## config.mk

```make
export PLATFORM = ihp-sg13g2
export DESIGN_NAME = instr_fetch
export DESIGN_NICKNAME = d
export VERILOG_FILES = /design/src/rtl/cpu_isa_pkg.sv /design/src/rtl/instr_fetch.sv
export SDC_FILE = /design/constraint.sdc
export NUM_CORES = 1
export LEC_CHECK = 0
export BUFFER_PORTS_ARGS = -buffer_cell sg13g2_buf_2
export CORE_ASPECT_RATIO = 0.9
export CORE_MARGIN = 22
export CORE_UTILIZATION = 50
export CTS_BUF_LIST = sg13g2_buf_4 sg13g2_buf_8
export DETAILED_ROUTE_END_ITERATION = 7
export PLACE_DENSITY = 0.83
export SYNTH_ARGS = -nofsm -noshare
export SYNTH_HDL_FRONTEND = slang
export SYNTH_SLANG_ARGS = --single-unit
export TNS_END_PERCENT = 10
```

## constraint.sdc

```tcl
create_clock -name clk -period 1.7 [get_ports clk]
set_input_delay 0.34 -clock clk [delete_from_list [all_inputs] [get_ports clk]]
set_output_delay 0.34 -clock clk [all_outputs]
set_load 0.01 [all_outputs]
```

## src/rtl/cpu_isa_pkg.sv

```systemverilog
// Shared ISA definitions for the fetch and decode/control blocks:
// instruction width, field bit positions, opcode map, fetch state encoding
// and the opcode legality helper.
package cpu_isa_pkg;

    localparam int INSTR_W = 32;

    localparam int OP_W  = 6;
    localparam int REG_W = 5;
    localparam int IMM_W = 16;

    localparam int OP_MSB  = 31;
    localparam int OP_LSB  = 26;
    localparam int RS_MSB  = 25;
    localparam int RS_LSB  = 21;
    localparam int RT_MSB  = 20;
    localparam int RT_LSB  = 16;
    localparam int RD_MSB  = 15;
    localparam int RD_LSB  = 11;
    localparam int IMM_MSB = 15;
    localparam int IMM_LSB = 0;

    localparam logic [OP_W-1:0] OP_ADD      = 6'd0;
    localparam logic [OP_W-1:0] OP_SUB      = 6'd1;
    localparam logic [OP_W-1:0] OP_MUL      = 6'd2;
    localparam logic [OP_W-1:0] OP_AND      = 6'd3;
    localparam logic [OP_W-1:0] OP_OR       = 6'd4;
    localparam logic [OP_W-1:0] OP_LBD      = 6'd10;
    localparam logic [OP_W-1:0] OP_LDW      = 6'd11;
    localparam logic [OP_W-1:0] OP_STB      = 6'd12;
    localparam logic [OP_W-1:0] OP_STW      = 6'd13;
    localparam logic [OP_W-1:0] OP_MOV      = 6'd14;
    localparam logic [OP_W-1:0] OP_BEQ      = 6'd20;
    localparam logic [OP_W-1:0] OP_JUMP     = 6'd21;
    localparam logic [OP_W-1:0] OP_TLBWRITE = 6'd30;
    localparam logic [OP_W-1:0] OP_IRET     = 6'd31;

    typedef enum logic [1:0] {
        FETCH = 2'd0,
        WAIT  = 2'd1,
        HOLD  = 2'd2
    } fetch_state_t;

    // True when the opcode is part of the supported instruction map.
    function automatic logic is_legal_op(input logic [OP_W-1:0] op_in);
        case (op_in)
            OP_ADD, OP_SUB, OP_MUL, OP_AND, OP_OR,
            OP_LBD, OP_LDW, OP_STB, OP_STW, OP_MOV,
            OP_BEQ, OP_JUMP, OP_TLBWRITE, OP_IRET: return 1'b1;
            default:                               return 1'b0;
        endcase
    endfunction

endpackage

```

## src/rtl/instr_fetch.sv

```systemverilog
// Instruction fetch: one outstanding imem request, one-entry instruction
// buffer presented to decode, branch redirect with squash of in-flight data.
// Optional build macro: ILLEGAL_OP_EN (registers an illegal-opcode flag with
// the held instruction; when undefined illegal_op is tied low).
//
//  state | meaning
//  ------+-------------------------------------------------------------
//  FETCH | imem_req high at fetch_pc, waiting for gnt
//  WAIT  | request accepted, waiting for rvalid (squash drops the word)
//  HOLD  | instruction held for decode until dec_ready or a redirect
module instr_fetch
    import cpu_isa_pkg::*;
#(
    parameter int                ADDR_W   = 32,
    parameter logic [ADDR_W-1:0] RESET_PC = '0
) (
    input  logic                clk,
    input  logic                rst_n,
    output logic                imem_req,
    output logic [ADDR_W-1:0]   imem_addr,
    input  logic                imem_gnt,
    input  logic                imem_rvalid,
    input  logic [INSTR_W-1:0]  imem_rdata,
    output logic                instr_valid,
    input  logic                dec_ready,
    output logic [OP_W-1:0]     op,
    output logic [REG_W-1:0]    rs,
    output logic [REG_W-1:0]    rt,
    output logic [REG_W-1:0]    rd,
    output logic [IMM_W-1:0]    imm16,
    output logic [ADDR_W-1:0]   pc,
    input  logic                branch_taken,
    input  logic [ADDR_W-1:0]   branch_target,
    output logic                illegal_op
);

    fetch_state_t         state, state_next;
    logic [ADDR_W-1:0]    fetch_pc, fetch_pc_next;
    logic                 squash, squash_next;
    logic                 load_instr;
    logic [INSTR_W-1:0]   instr_q;
    logic [ADDR_W-1:0]    pc_q;

    // State, fetch address and squash flag registers.
    always_ff @(posedge clk or negedge rst_n) begin
        if (!rst_n) begin
            state    <= FETCH;
            fetch_pc <= RESET_PC;
            squash   <= 1'b0;
        end else begin
            state    <= state_next;
            fetch_pc <= fetch_pc_next;
            squash   <= squash_next;
        end
    end

    // Next-state logic; a redirect overrides the fetch address in every state.
    always_comb begin
        state_next    = state;
        fetch_pc_next = fetch_pc;
        squash_next   = squash;
        load_instr    = 1'b0;
        case (state)
            FETCH: begin
                if (imem_gnt) begin
                    state_next  = WAIT;
                    squash_next = branch_taken;
                end
            end
            WAIT: begin
                if (imem_rvalid) begin
                    squash_next = 1'b0;
                    // A redirect arriving with the data kills that word too.
                    if (squash || branch_taken) begin
                        state_next = FETCH;
                    end else begin
                        state_next    = HOLD;
                        load_instr    = 1'b1;
                        fetch_pc_next = fetch_pc + ADDR_W'(4);
                    end
                end else if (branch_taken) begin
                    squash_next = 1'b1;
                end
            end
            HOLD: begin
                if (branch_taken || dec_ready) begin
                    state_next = FETCH;
                end
            end
            default: begin
                state_next = FETCH;
            end
        endcase
        if (branch_taken) begin
            fetch_pc_next = branch_target & ~ADDR_W'(3);
        end
    end

    // Held instruction word and its address.
    always_ff @(posedge clk or negedge rst_n) begin
        if (!rst_n) begin
            instr_q <= '0;
            pc_q    <= '0;
        end else if (load_instr) begin
            instr_q <= imem_rdata;
            pc_q    <= fetch_pc;
        end
    end

`ifdef ILLEGAL_OP_EN
    logic illegal_q;

    // Illegal-opcode flag captured alongside the instruction word.
    always_ff @(posedge clk or negedge rst_n) begin
        if (!rst_n) begin
            illegal_q <= 1'b0;
        end else if (load_instr) begin
            illegal_q <= ~is_legal_op(imem_rdata[OP_MSB:OP_LSB]);
        end
    end

    assign illegal_op = illegal_q;
`else
    assign illegal_op = 1'b0;
`endif

    // The request is suppressed while reset is asserted even though the
    // state register already sits in FETCH.
    assign imem_req    = rst_n && (state == FETCH);
    assign imem_addr   = fetch_pc;
    assign instr_valid = (state == HOLD);
    assign op          = instr_q[OP_MSB:OP_LSB];
    assign rs          = instr_q[RS_MSB:RS_LSB];
    assign rt          = instr_q[RT_MSB:RT_LSB];
    assign rd          = instr_q[RD_MSB:RD_LSB];
    assign imm16       = instr_q[IMM_MSB:IMM_LSB];
    assign pc          = pc_q;

endmodule

```

==> results of run 1 <==
==> worst min-delay path: cells and delay by family <==
family | cells | cell delay [ns]
and+or+nand+nor | 1 | 0.03
AOI/OAI and AO/OA | 1 | 0.04
buffers and inverters | 1 | 0.06
==> per-stage QoR <==
step | std cells | total power [mW] | setup WS, ns
6_report | 567 | 7.32 | 0.228
5_1_grt | 567 | 7.63 | 0.0743
4_1_cts | 567 | 7.38 | 0.233
3_5_place_dp | 549 | 6.14 | 0.163
3_3_place_gp | 549 | 6.05 | 0.212
2_1_floorplan | 362 | 5.18 | 0.313
==> area by class of cell <==
class / instances / share of cell area
Clock buffer: 17 / 0.0400
Clock inverter: 1 / 0.000556
Inverter: 7 / 0.00389
Multi-Input combinational cell: 228 / 0.284
Sequential cell: 95 / 0.476
Tie cell: 5 / 0.00371
Timing Repair Buffer: 214 / 0.192
==> cell families after synthesis <==
family	count (synthesis)	share of synthesized area
buf+inv	34	0.0364
mux	64	0.151
simple gates	106	0.122
other cells	1	0.000940
xor+xnor	25	0.0470
compound gates	33	0.0399
flops	95	0.603
==> synthesized netlist by cell type <==
cell type   n  share of area
dfrbpq_1   95           0.60
mux2_1     63           0.15
nand2_1    37          0.035
o21ai_1    27          0.032
xor2_1     20          0.038
buf_1      18          0.017
nand4_1    18          0.025
nand3_1    15          0.018
nor2_1     11          0.010
and2_1      9          0.011
inv_1       7         0.0049
buf_2       5         0.0059
xnor2_1     5         0.0094
nor3_1      4         0.0047
a21oi_1     3         0.0035
buf_4       3         0.0056
a21o_1      2         0.0033
nand2b_1    2         0.0023
nor2b_1     2         0.0023
nor4_1      2         0.0028
a22oi_1     1         0.0014
and3_1      1         0.0016
and4_1      1         0.0019
buf_8       1         0.0031
mux2_2      1         0.0026
nor3_2      1         0.0021
nor4_2      1         0.0028
or2_1       1         0.0012
or4_1       1         0.0019
tielo       1        0.00094
==> metal layers <==
| layer | vias up | global-route usage |
|---|---|---|
| Metal1 | 1731 | - |
| Metal2 | 1540 | 0.199 |
| Metal3 | 32 | 0.147 |
| Metal4 | 3 | 0 |
| Metal5 | - | 0 |
==> path summary, 6_finish.rpt <==
kind / startpoint / to / slack [ns] / depth (start not counted)
max: imem_addr[3]$_DFFE_PN0P_ / imem_addr[15]$_DFFE_PN0P_ / 0.23 / 7
min: branch_target[3] / imem_addr[3]$_DFFE_PN0P_ / 0.17 / 3
max reg2reg: imem_addr[3]$_DFFE_PN0P_ / imem_addr[15]$_DFFE_PN0P_ / 0.23 / 7
min reg2reg: squash$_DFFE_PN0P_ / squash$_DFFE_PN0P_ / 0.29 / 2
max in group asynchronous: rst_n / pc[25]$_DFFE_PN0P_ / 0.94 / 3
min in group asynchronous: rst_n / imem_addr[11]$_DFFE_PN0P_ / 0.28 / 1
==> registers in the layout, indices dropped and copies added, names as in the netlist <==
signal and cells:
instr_q 32, state 2, imem_addr 30, squash 1, pc 30
==> report_power, final <==
group	total, mW	switching (mW)	internal, mW
Sequential	4.41	0.315	4.09
Clock	1.23	0.523	0.711
Combinational	1.68	0.750	0.931
==> results by group, run 1 <==
Critical path
  • CP arrival: 1.68 ns
  • CP top delay family: simple AND/OR/NAND/NOR gates
  • Max incr delay on CP: 0.25 ns
  • Slowest cell on the critical path: dfrbpq_1
  • Crit end category: register
  • Worst setup SP type: register
  • Worst path most repeated cell: buf_1
  • CP max FO: 8
  • Crit-path cells: nand4_1 -> nor4_2 -> buf_1 -> buf_1 -> nand3_1 -> xor2_1 -> o21ai_1
  • Critical Path RT: 1.90 ns
  • Buf/Inv on CP: 2
  • Kind of critical path: register to register

Run status
  • Failing checks: fanout limit
  • Status: finished, violations left

Global routing
  • Congestion Overflow GR: 0
  • Vias in the first global route: 3569
  • First-pass GRT wire length: 26.6 mm
  • GRT Overall Usage: 0.0850
  • Largest net degree at the start of global routing: 17
  • Initial antenna violation count: 0

Cells and area
  • Area grow syn2layout: 26.7%
  • Reg area: 4650 µm²
  • N_diodes: 0
  • Most common cell after layout, fill and taps aside: buf_2
  • Footprint of the multi-input gates: 2780 µm²
  • Final core occ: 0.640
  • Commonest cells after routing, fill and taps aside: buf_2, dfrbpq_1, mux2_1
  • Layout fillers: 738
  • Share of cells above drive strength 1: 0.340
  • Fin nets: 638
  • Final instance area: 9790 µm²

Floorplanning
  • Tap cell count: 0
  • Die Y: 162 µm
  • Core box area: 15300 µm²
  • Initial Util: 0.505
  • Die area: 28300 µm²
  • I/O pins: 174
  • # rows: 31
  • Die Span X: 175 µm

Synthesis
  • Post-Synthesis Cell Area: 7720 µm²
  • Synthesis Warnings: 1
  • Synthesized netlist cell count: 358
  • Sequential area share after synthesis: 0.603
  • Syn_area_per_cell: 21.6 µm²
  • Unique masters post-synth: 30
  • Synthesized flop and latch total: 95

Timing
  • Final setup fails: 0
  • Final Cycle Share: 0.866
  • Period minus WS final: 1.47 ns
  • Max-slew violations: 0
  • Max Fclk: 679 MHz
  • Relative slew slack: 0.874
  • Least-Margin Pin Slew: 0.315 ns
  • Setup tns final: 0 ns
  • Max-fanout violation count: 1
  • Fin Hold WS: 0.167 ns
  • RSZ-0062 raised after global routing: no
  • Skew final: 0.00618 ns
  • Hold violation count in the final report: 0

Routing
  • WL final: 17.8 mm
  • Metal3 WL: 8.78 mm
  • Initial DRC Count: 169
  • Highest Signal Layer: Metal5
  • DRC errors left: 0
  • TritonRoute pass-1 iters: 4
  • Post-DRT Antenna Nets: 0
  • Metal4 WL: 129 µm
  • Vias: 3306
  • Vias per inst: 5.83
  • Wire length on Metal2: 8.92 mm
  • WL/cell: 31.4 µm

Worst hold path
  • Hold Path Class: input pin to register

Pwr
  • PD cells: 748 nW/µm²
  • Leak: 417 nW
  • Peak supply drop: 5.27 mV

CTS
  • Cts repair resizes: 0
  • Clk buf depth: 2
  • CTS Buf Count: 17
  • CTS Hold Bufs: 0
  • Clock Latency Late Sink: 0.33 ns
  • CTS tree: built
  • Clock sinks: 95
  • CTS H-tree lvls: 4
  • CTS root buffer: buf_4
  • Clock transition at path regs: 0.03 ns
  • Setup Fix Bufs, Post-CTS: 0

Placed design
  • IO Port Bufs: 166
  • Post-DP Area: 9390 µm²
  • GPL Wtd Cong: 0.617
  • DP HPWL: 14.5 mm

Flow run
  • Max-cap violations: 0
Power figures use the tool's default switching activity.
==> run 2: changes to the inputs <==
==> constraint.sdc (replaced) <==
create_clock -name clk -period 1.7 [get_ports clk]
set_input_delay 0.17 -clock clk [delete_from_list [all_inputs] [get_ports clk]]
set_output_delay 0.17 -clock clk [all_outputs]
set_load 0.01 [all_outputs]
==> results by group, run 2 (synthesis gave the netlist of run 1 again) <==
Cells and area
  • Share of cells above drive strength 1: 0.322 (was 0.340)
  • Max FFs per register: 32 (unchanged)
  • Final core occ: 0.680 (was 0.640)
  • Post-route insts no fill: 603 (was 567)
  • Commonest cells after routing, fill and taps aside: buf_2, dfrbpq_1, mux2_1 (unchanged)
  • Fin nets: 674 (was 638)
  • N_diodes: 0 (unchanged)
  • Area grow syn2layout: 34.7% (was 26.7%)
  • Most common cell after layout, fill and taps aside: buf_2 (unchanged)
  • Largest Register: instr_q (unchanged)
  • Final instance area: 10400 µm² (was 9790 µm²)

Placed design
  • Placed cells: 546 (was 549)
  • GPL Wtd Cong: 0.608 (was 0.617)
  • DP HPWL: 14.0 mm (was 14.5 mm)
  • Pre-CTS WS: 0.164 ns (was 0.163 ns)
  • Post-DP Area: 9370 µm² (was 9390 µm²)
  • IO Port Bufs: 166 (unchanged)

Global routing
  • Largest net degree at the start of global routing: 17 (unchanged)
  • GRT Overall Usage: 0.0854 (was 0.0850)
  • Congestion Overflow GR: 0 (unchanged)
  • First-pass GRT wire length: 26.7 mm (was 26.6 mm)
  • Initial antenna violation count: 0 (unchanged)
  • Vias in the first global route: 3697 (was 3569)

CTS
  • Cts repair resizes: 0 (unchanged)
  • Clock Latency Late Sink: 0.34 ns (was 0.33 ns)
  • Clock sinks: 95 (unchanged)
  • Clock transition at path regs: 0.04 ns (was 0.03 ns)
  • CTS H-tree lvls: 4 (unchanged)
  • Clk buf depth: 2 (unchanged)
  • CTS tree: built (unchanged)
  • CTS root buffer: buf_4 (unchanged)
  • CTS Buf Count: 17 (unchanged)

Floorplanning
  • Die Y: 162 µm (unchanged)
  • I/O pins: 174 (unchanged)
  • Initial Util: 0.505 (unchanged)
  • Tap cell count: 0 (unchanged)
  • # rows: 31 (unchanged)
  • Die area: 28300 µm² (unchanged)
  • Core box area: 15300 µm² (unchanged)
  • Die Span X: 175 µm (unchanged)

Timing
  • Max Fclk: 648 MHz (was 679 MHz)
  • Relative slew slack: 0.877 (was 0.874)
  • Final setup fails: 0 (unchanged)
  • Max-slew violations: 0 (unchanged)
  • Hold violation count in the final report: 0 (unchanged)
  • Least-Margin Pin Slew: 0.310 ns (was 0.315 ns)
  • RSZ-0062 raised after global routing: no (unchanged)
  • Period minus WS final: 1.54 ns (was 1.47 ns)
  • Setup tns final: 0 ns (unchanged)
  • Max-fanout violation count: 1 (unchanged)
  • Skew final: 0.00458 ns (was 0.00618 ns)
  • Fin worst setup slack: 0.156 ns (was 0.228 ns)
  • Final Cycle Share: 0.908 (was 0.866)

Pwr
  • PD cells: 714 nW/µm² (was 748 nW/µm²)
  • Power share of the clock group: 0.169 (about the same)
  • Sequential power share: 0.594 (was 0.602)
  • Peak supply drop: 6.17 mV (was 5.27 mV)
  • Sw frac: 0.222 (was 0.217)
  • Leak: 399 nW (was 417 nW)
  • Pint: 5.78 mW (was 5.73 mW)
  • Sw Pwr: 1.65 mW (was 1.59 mW)
  • Power share of the combinational group: 0.238 (was 0.229)

Critical path
  • RR Startpoint: imem_addr[4]$_DFFE_PN0P_ (was imem_addr[3]$_DFFE_PN0P_)
  • Critical Path RT: 1.91 ns (was 1.90 ns)
  • Reg2reg path depth: 7 (unchanged)
  • Origin of the worst setup path: imem_addr[4]$_DFFE_PN0P_ (was imem_addr[3]$_DFFE_PN0P_)
  • Setup slack, reg-to-reg: 0.16 ns (was 0.23 ns)
  • Kind of critical path: register to register (unchanged)
  • Setup crit end: imem_addr[16]$_DFFE_PN0P_ (was imem_addr[15]$_DFFE_PN0P_)
  • Reg-to-reg endpoint: imem_addr[16]$_DFFE_PN0P_ (was imem_addr[15]$_DFFE_PN0P_)
  • CP arrival: 1.75 ns (was 1.68 ns)
  • Worst setup SP type: register (unchanged)
  • Crit end category: register (unchanged)
  • CP max FO: 8 (unchanged)

Routing
  • Metal3 WL: 8.96 mm (was 8.78 mm)
  • WL/cell: 31.1 µm (was 31.4 µm)
  • Wire length on Metal2: 9.51 mm (was 8.92 mm)
  • WL final: 18.7 mm (was 17.8 mm)
  • Vias: 3538 (was 3306)
  • Initial DRC Count: 158 (was 169)
  • DRC errors left: 0 (unchanged)
  • Vias per inst: 5.87 (was 5.83)
  • Post-DRT Antenna Nets: 0 (unchanged)
  • Metal4 WL: 240 µm (was 129 µm)
  • TritonRoute pass-1 iters: 4 (unchanged)

Run status
  • Failing checks: fanout limit (unchanged)
  • Status: finished, violations left (unchanged)

Flow run
  • Max-cap violations: 0 (unchanged)

Worst hold path
  • Hold Path Class: input pin to register (unchanged)
==> run 2: cell types whose count changed in the layout (fill, tap and decap cells not counted) <==
cell	change
dlygate4sd3_1	+39
buf_1	-4
buf_2	+1
==> run 2: worst min-delay path by stage <==
stage / start / to / depth (start not counted)
after floorplan: squash$_DFFE_PN0P_ / squash$_DFFE_PN0P_ / 2
after global placement: squash$_DFFE_PN0P_ / squash$_DFFE_PN0P_ / 2
after detailed placement: squash$_DFFE_PN0P_ / squash$_DFFE_PN0P_ / 2
after CTS: branch_target[12] / imem_addr[12]$_DFFE_PN0P_ / 3
after global routing: imem_rdata[31] / instr_q[31]$_DFFE_PN0P_ / 2
final: branch_target[23] / imem_addr[23]$_DFFE_PN0P_ / 3
==> run 2: metal layers <==
layer	share of wire	global-route usage	up-vias
Metal5	0.00085	0	-
Metal4	0.013	0	6
Metal3	0.48	0.147	61
Metal2	0.51	0.200	1675
Metal1	-	-	1796
==> run 2: critical path: stages, from the launching register on <==
cell and delay (ns):
dfrbpq_1 0.24, nand4_1 0.21, nor4_2 0.32, buf_2 0.21
buf_1 0.12, nand3_1 0.11, xor2_1 0.12, o21ai_1 0.08
==> run 2: power by group through the flow <==
| stage | combinational, mW | clock [mW] | sequential (mW) |
|---|---|---|---|
| final | 1.76 | 1.25 | 4.41 |
| after detailed placement | 1.70 | 0 | 4.42 |
| after floorplan | 0.649 | 0 | 4.53 |
| after CTS | 1.73 | 1.28 | 4.40 |
| after global routing | 1.89 | 1.36 | 4.48 |
| after global placement | 1.66 | 0 | 4.39 |
==> run 2: repair_timing <==
action / 4_1_cts / 5_1_grt
endpoints found under the hold margin: 20 / 19
hold buffers: 20 / 19
setup buffers: 0 / 0
==> run 2: metrics by stage <==
stage	hold slack (ns)	total power, mW
2_1_floorplan	0.260	5.18
3_3_place_gp	0.268	6.05
3_5_place_dp	0.297	6.12
4_1_cts	0.00250	7.42
5_1_grt	-0.00247	7.73
6_report	0.0229	7.43
==> run 2: layout make-up <==
class | count | area (µm²)
tie cells | 5 | 36.3
fillers | 658 | 4900
clock inverters | 1 | 5.44
multi-input cells | 228 | 2780
clock buffers | 17 | 392
flip-flops and latches | 95 | 4650
repair buffers | 250 | 2500
inverters | 7 | 38.1
==> run 3: changes to the inputs <==
--- a/config.mk
+++ b/config.mk
@@ -11,6 +11,7 @@
 export CORE_UTILIZATION = 50
 export CTS_BUF_LIST = sg13g2_buf_4 sg13g2_buf_8
 export DETAILED_ROUTE_END_ITERATION = 7
+export MAX_ROUTING_LAYER = Metal4
 export PLACE_DENSITY = 0.83
 export SYNTH_ARGS = -nofsm -noshare
 export SYNTH_HDL_FRONTEND = slang
==> constraint.sdc (replaced) <==
create_clock -name clk -period 1.6 [get_ports clk]
set_input_delay 0.16 -clock clk [delete_from_list [all_inputs] [get_ports clk]]
set_output_delay 0.16 -clock clk [all_outputs]
set_load 0.01 [all_outputs]
==> results by group, run 3 (synthesis gave the netlist of run 1 again) <==
Global routing
  • First-pass GRT wire length: 27.5 mm (was 26.7 mm)
  • Largest net degree at the start of global routing: 17 (unchanged)
  • Vias in the first global route: 3743 (was 3697)
  • Initial antenna violation count: 0 (unchanged)
  • Congestion Overflow GR: 0 (unchanged)
  • GRT Overall Usage: 0.121 (was 0.0854)

Routing
  • WL/cell: 30.5 µm (was 31.1 µm)
  • DRC errors left: 0 (unchanged)
  • TritonRoute pass-1 iters: 4 (unchanged)
  • Metal3 WL: 8.83 mm (was 8.96 mm)
  • Vias: 3481 (was 3538)
  • Metal4 WL: 142 µm (was 240 µm)
  • Post-DRT Antenna Nets: 0 (unchanged)
  • Vias per inst: 5.76 (was 5.87)
  • Initial DRC Count: 226 (was 158)
  • Wire length on Metal2: 9.47 mm (was 9.51 mm)
  • WL final: 18.4 mm (was 18.7 mm)

Critical path
  • Crit-path cells: nand2_1 -> nor3_1 -> buf_2 -> buf_2 -> buf_2 -> mux2_1 (was nand4_1 -> nor4_2 -> buf_2 -> buf_1 -> nand3_1 -> xor2_1 -> o21ai_1)
  • Critical Path RT: 1.81 ns (was 1.91 ns)
  • CP max FO: 8 (unchanged)
  • Crit end category: register (unchanged)
  • CP top delay family: buffers and inverters (was simple AND/OR/NAND/NOR gates)
  • CP arrival: 1.65 ns (was 1.75 ns)
  • Origin of the worst setup path: state[0]$_DFFE_PN0P_ (was imem_addr[4]$_DFFE_PN0P_)
  • Slowest cell on the critical path: dfrbpq_1 (was nor4_2)
  • Buf/Inv on CP: 3 (was 2)
  • Kind of critical path: register to register (unchanged)
  • Worst setup SP type: register (unchanged)
  • RR Startpoint: state[0]$_DFFE_PN0P_ (was imem_addr[4]$_DFFE_PN0P_)
  • Max incr delay on CP: 0.22 ns (was 0.32 ns)
  • Worst path most repeated cell: buf_2

Worst hold path
  • HP Start: imem_rdata[27] (was branch_target[23])
  • Hold Path Class: input pin to register (unchanged)

Pwr
  • Total power: 7.88 mW (was 7.43 mW)
  • Leak: 394 nW (was 399 nW)
  • Peak supply drop: 16.5 mV (was 6.17 mV)
  • PD cells: 759 nW/µm² (was 714 nW/µm²)

Cells and area
  • Commonest cells after routing, fill and taps aside: buf_2, dfrbpq_1, mux2_1 (unchanged)
  • Most common cell after layout, fill and taps aside: buf_2 (unchanged)
  • Area grow syn2layout: 34.4% (was 34.7%)
  • Fin nets: 675 (was 674)
  • Layout fillers: 674 (was 658)
  • Share of cells above drive strength 1: 0.316 (was 0.322)
  • Max FFs per register: 32 (unchanged)
  • N_diodes: 0 (unchanged)
  • Largest Register: instr_q (unchanged)

Timing
  • Setup tns final: 0 ns (unchanged)
  • Max-slew violations: 0 (unchanged)
  • RSZ-0062 raised after global routing: no (unchanged)
  • Skew final: 0.00425 ns (was 0.00458 ns)
  • Final setup fails: 0 (unchanged)
  • Relative slew slack: 0.874 (was 0.877)
  • Period minus WS final: 1.44 ns (was 1.54 ns)
  • Max-fanout violation count: 1 (unchanged)
  • Max Fclk: 697 MHz (was 648 MHz)
  • Least-Margin Pin Slew: 0.316 ns (was 0.310 ns)
  • Fin Hold WS: 0.0208 ns (was 0.0229 ns)
  • Hold violation count in the final report: 0 (unchanged)
  • Final Cycle Share: 0.897 (was 0.908)

CTS
  • CTS tree: built (unchanged)
  • Clock transition at path regs: 0.04 ns (about the same)
  • CTS root buffer: buf_4 (unchanged)
  • CTS Hold Bufs: 25 (was 20)
  • CTS H-tree lvls: 4 (unchanged)
  • CTS Buf Count: 17 (unchanged)
  • Clk buf depth: 2 (unchanged)
  • Clock sinks: 95 (unchanged)
  • Cts repair resizes: 0 (unchanged)
  • Setup Fix Bufs, Post-CTS: 0 (unchanged)
  • Clock Latency Late Sink: 0.33 ns (was 0.34 ns)

Floorplanning
  • Die Span X: 175 µm (unchanged)
  • Initial Util: 0.505 (unchanged)
  • Core box area: 15300 µm² (unchanged)
  • Die area: 28300 µm² (unchanged)
  • Tap cell count: 0 (unchanged)
  • # rows: 31 (unchanged)
  • I/O pins: 174 (unchanged)
  • Die Y: 162 µm (unchanged)

Run status
  • Failing checks: fanout limit (unchanged)
  • Status: finished, violations left (unchanged)

Placed design
  • DP HPWL: 14.1 mm (was 14.0 mm)
  • IO Port Bufs: 166 (unchanged)
  • GPL Wtd Cong: 0.773 (was 0.608)

Flow run
  • Max-cap violations: 0 (unchanged)
## run 3: path summary, 6_finish.rpt
| kind | to | slack, ns | cells after the start |
|---|---|---|---|
| setup / recovery | instr_q[24]$_DFFE_PN0P_ | 0.16 | 6 |
| hold / removal | instr_q[27]$_DFFE_PN0P_ | 0.02 | 2 |
| setup reg to reg | instr_q[24]$_DFFE_PN0P_ | 0.16 | 6 |
| hold reg to reg | squash$_DFFE_PN0P_ | 0.31 | 2 |
| max in group asynchronous | instr_q[4]$_DFFE_PN0P_ | 1.01 | 3 |
| min in group asynchronous | pc[28]$_DFFE_PN0P_ | 0.18 | 2 |
## run 3: metal layers
layer | part of all wire | track usage
Metal4 | 0.0077 | 0
Metal3 | 0.48 | 0.149
Metal5 | 0 | -
Metal2 | 0.51 | 0.206
## run 3: final cells by class
cell class / instances / area (µm²) / area share
clock inverter: 1 / 5.44 / 0.000524
sequential: 95 / 4650 / 0.448
tie: 5 / 36.3 / 0.00350
inverter: 7 / 38.1 / 0.00367
timing repair buffer: 251 / 2470 / 0.238
multi-input combinational: 228 / 2780 / 0.268
clock buffer: 17 / 392 / 0.0378
## run 3: worst register-to-register path, delay by kind of cell, from the launching register on
kind                   cells  stage delay [ns]
and+or+nand+nor            2             0.39
DFF                        1             0.22
buffers and inverters      3             0.52
muxes                      1             0.20
## run 3: metrics by stage
step                      area [µm²]  cells  setup WS [ns]   util
after floorplan                 7750    362          0.246      -
after global placement          9390    550          0.255  0.614
after detailed placement        9390    550          0.183  0.614
after CTS                      10200    593          0.163  0.667
after global routing           10400    604         0.0438  0.678
final                          10400    604          0.165  0.678
## run 3: power breakdown
group	switching, mW	total [mW]	internal [mW]
clock	0.575	1.33	0.756
sequential	0.347	4.70	4.35
combinational	0.819	1.86	1.04
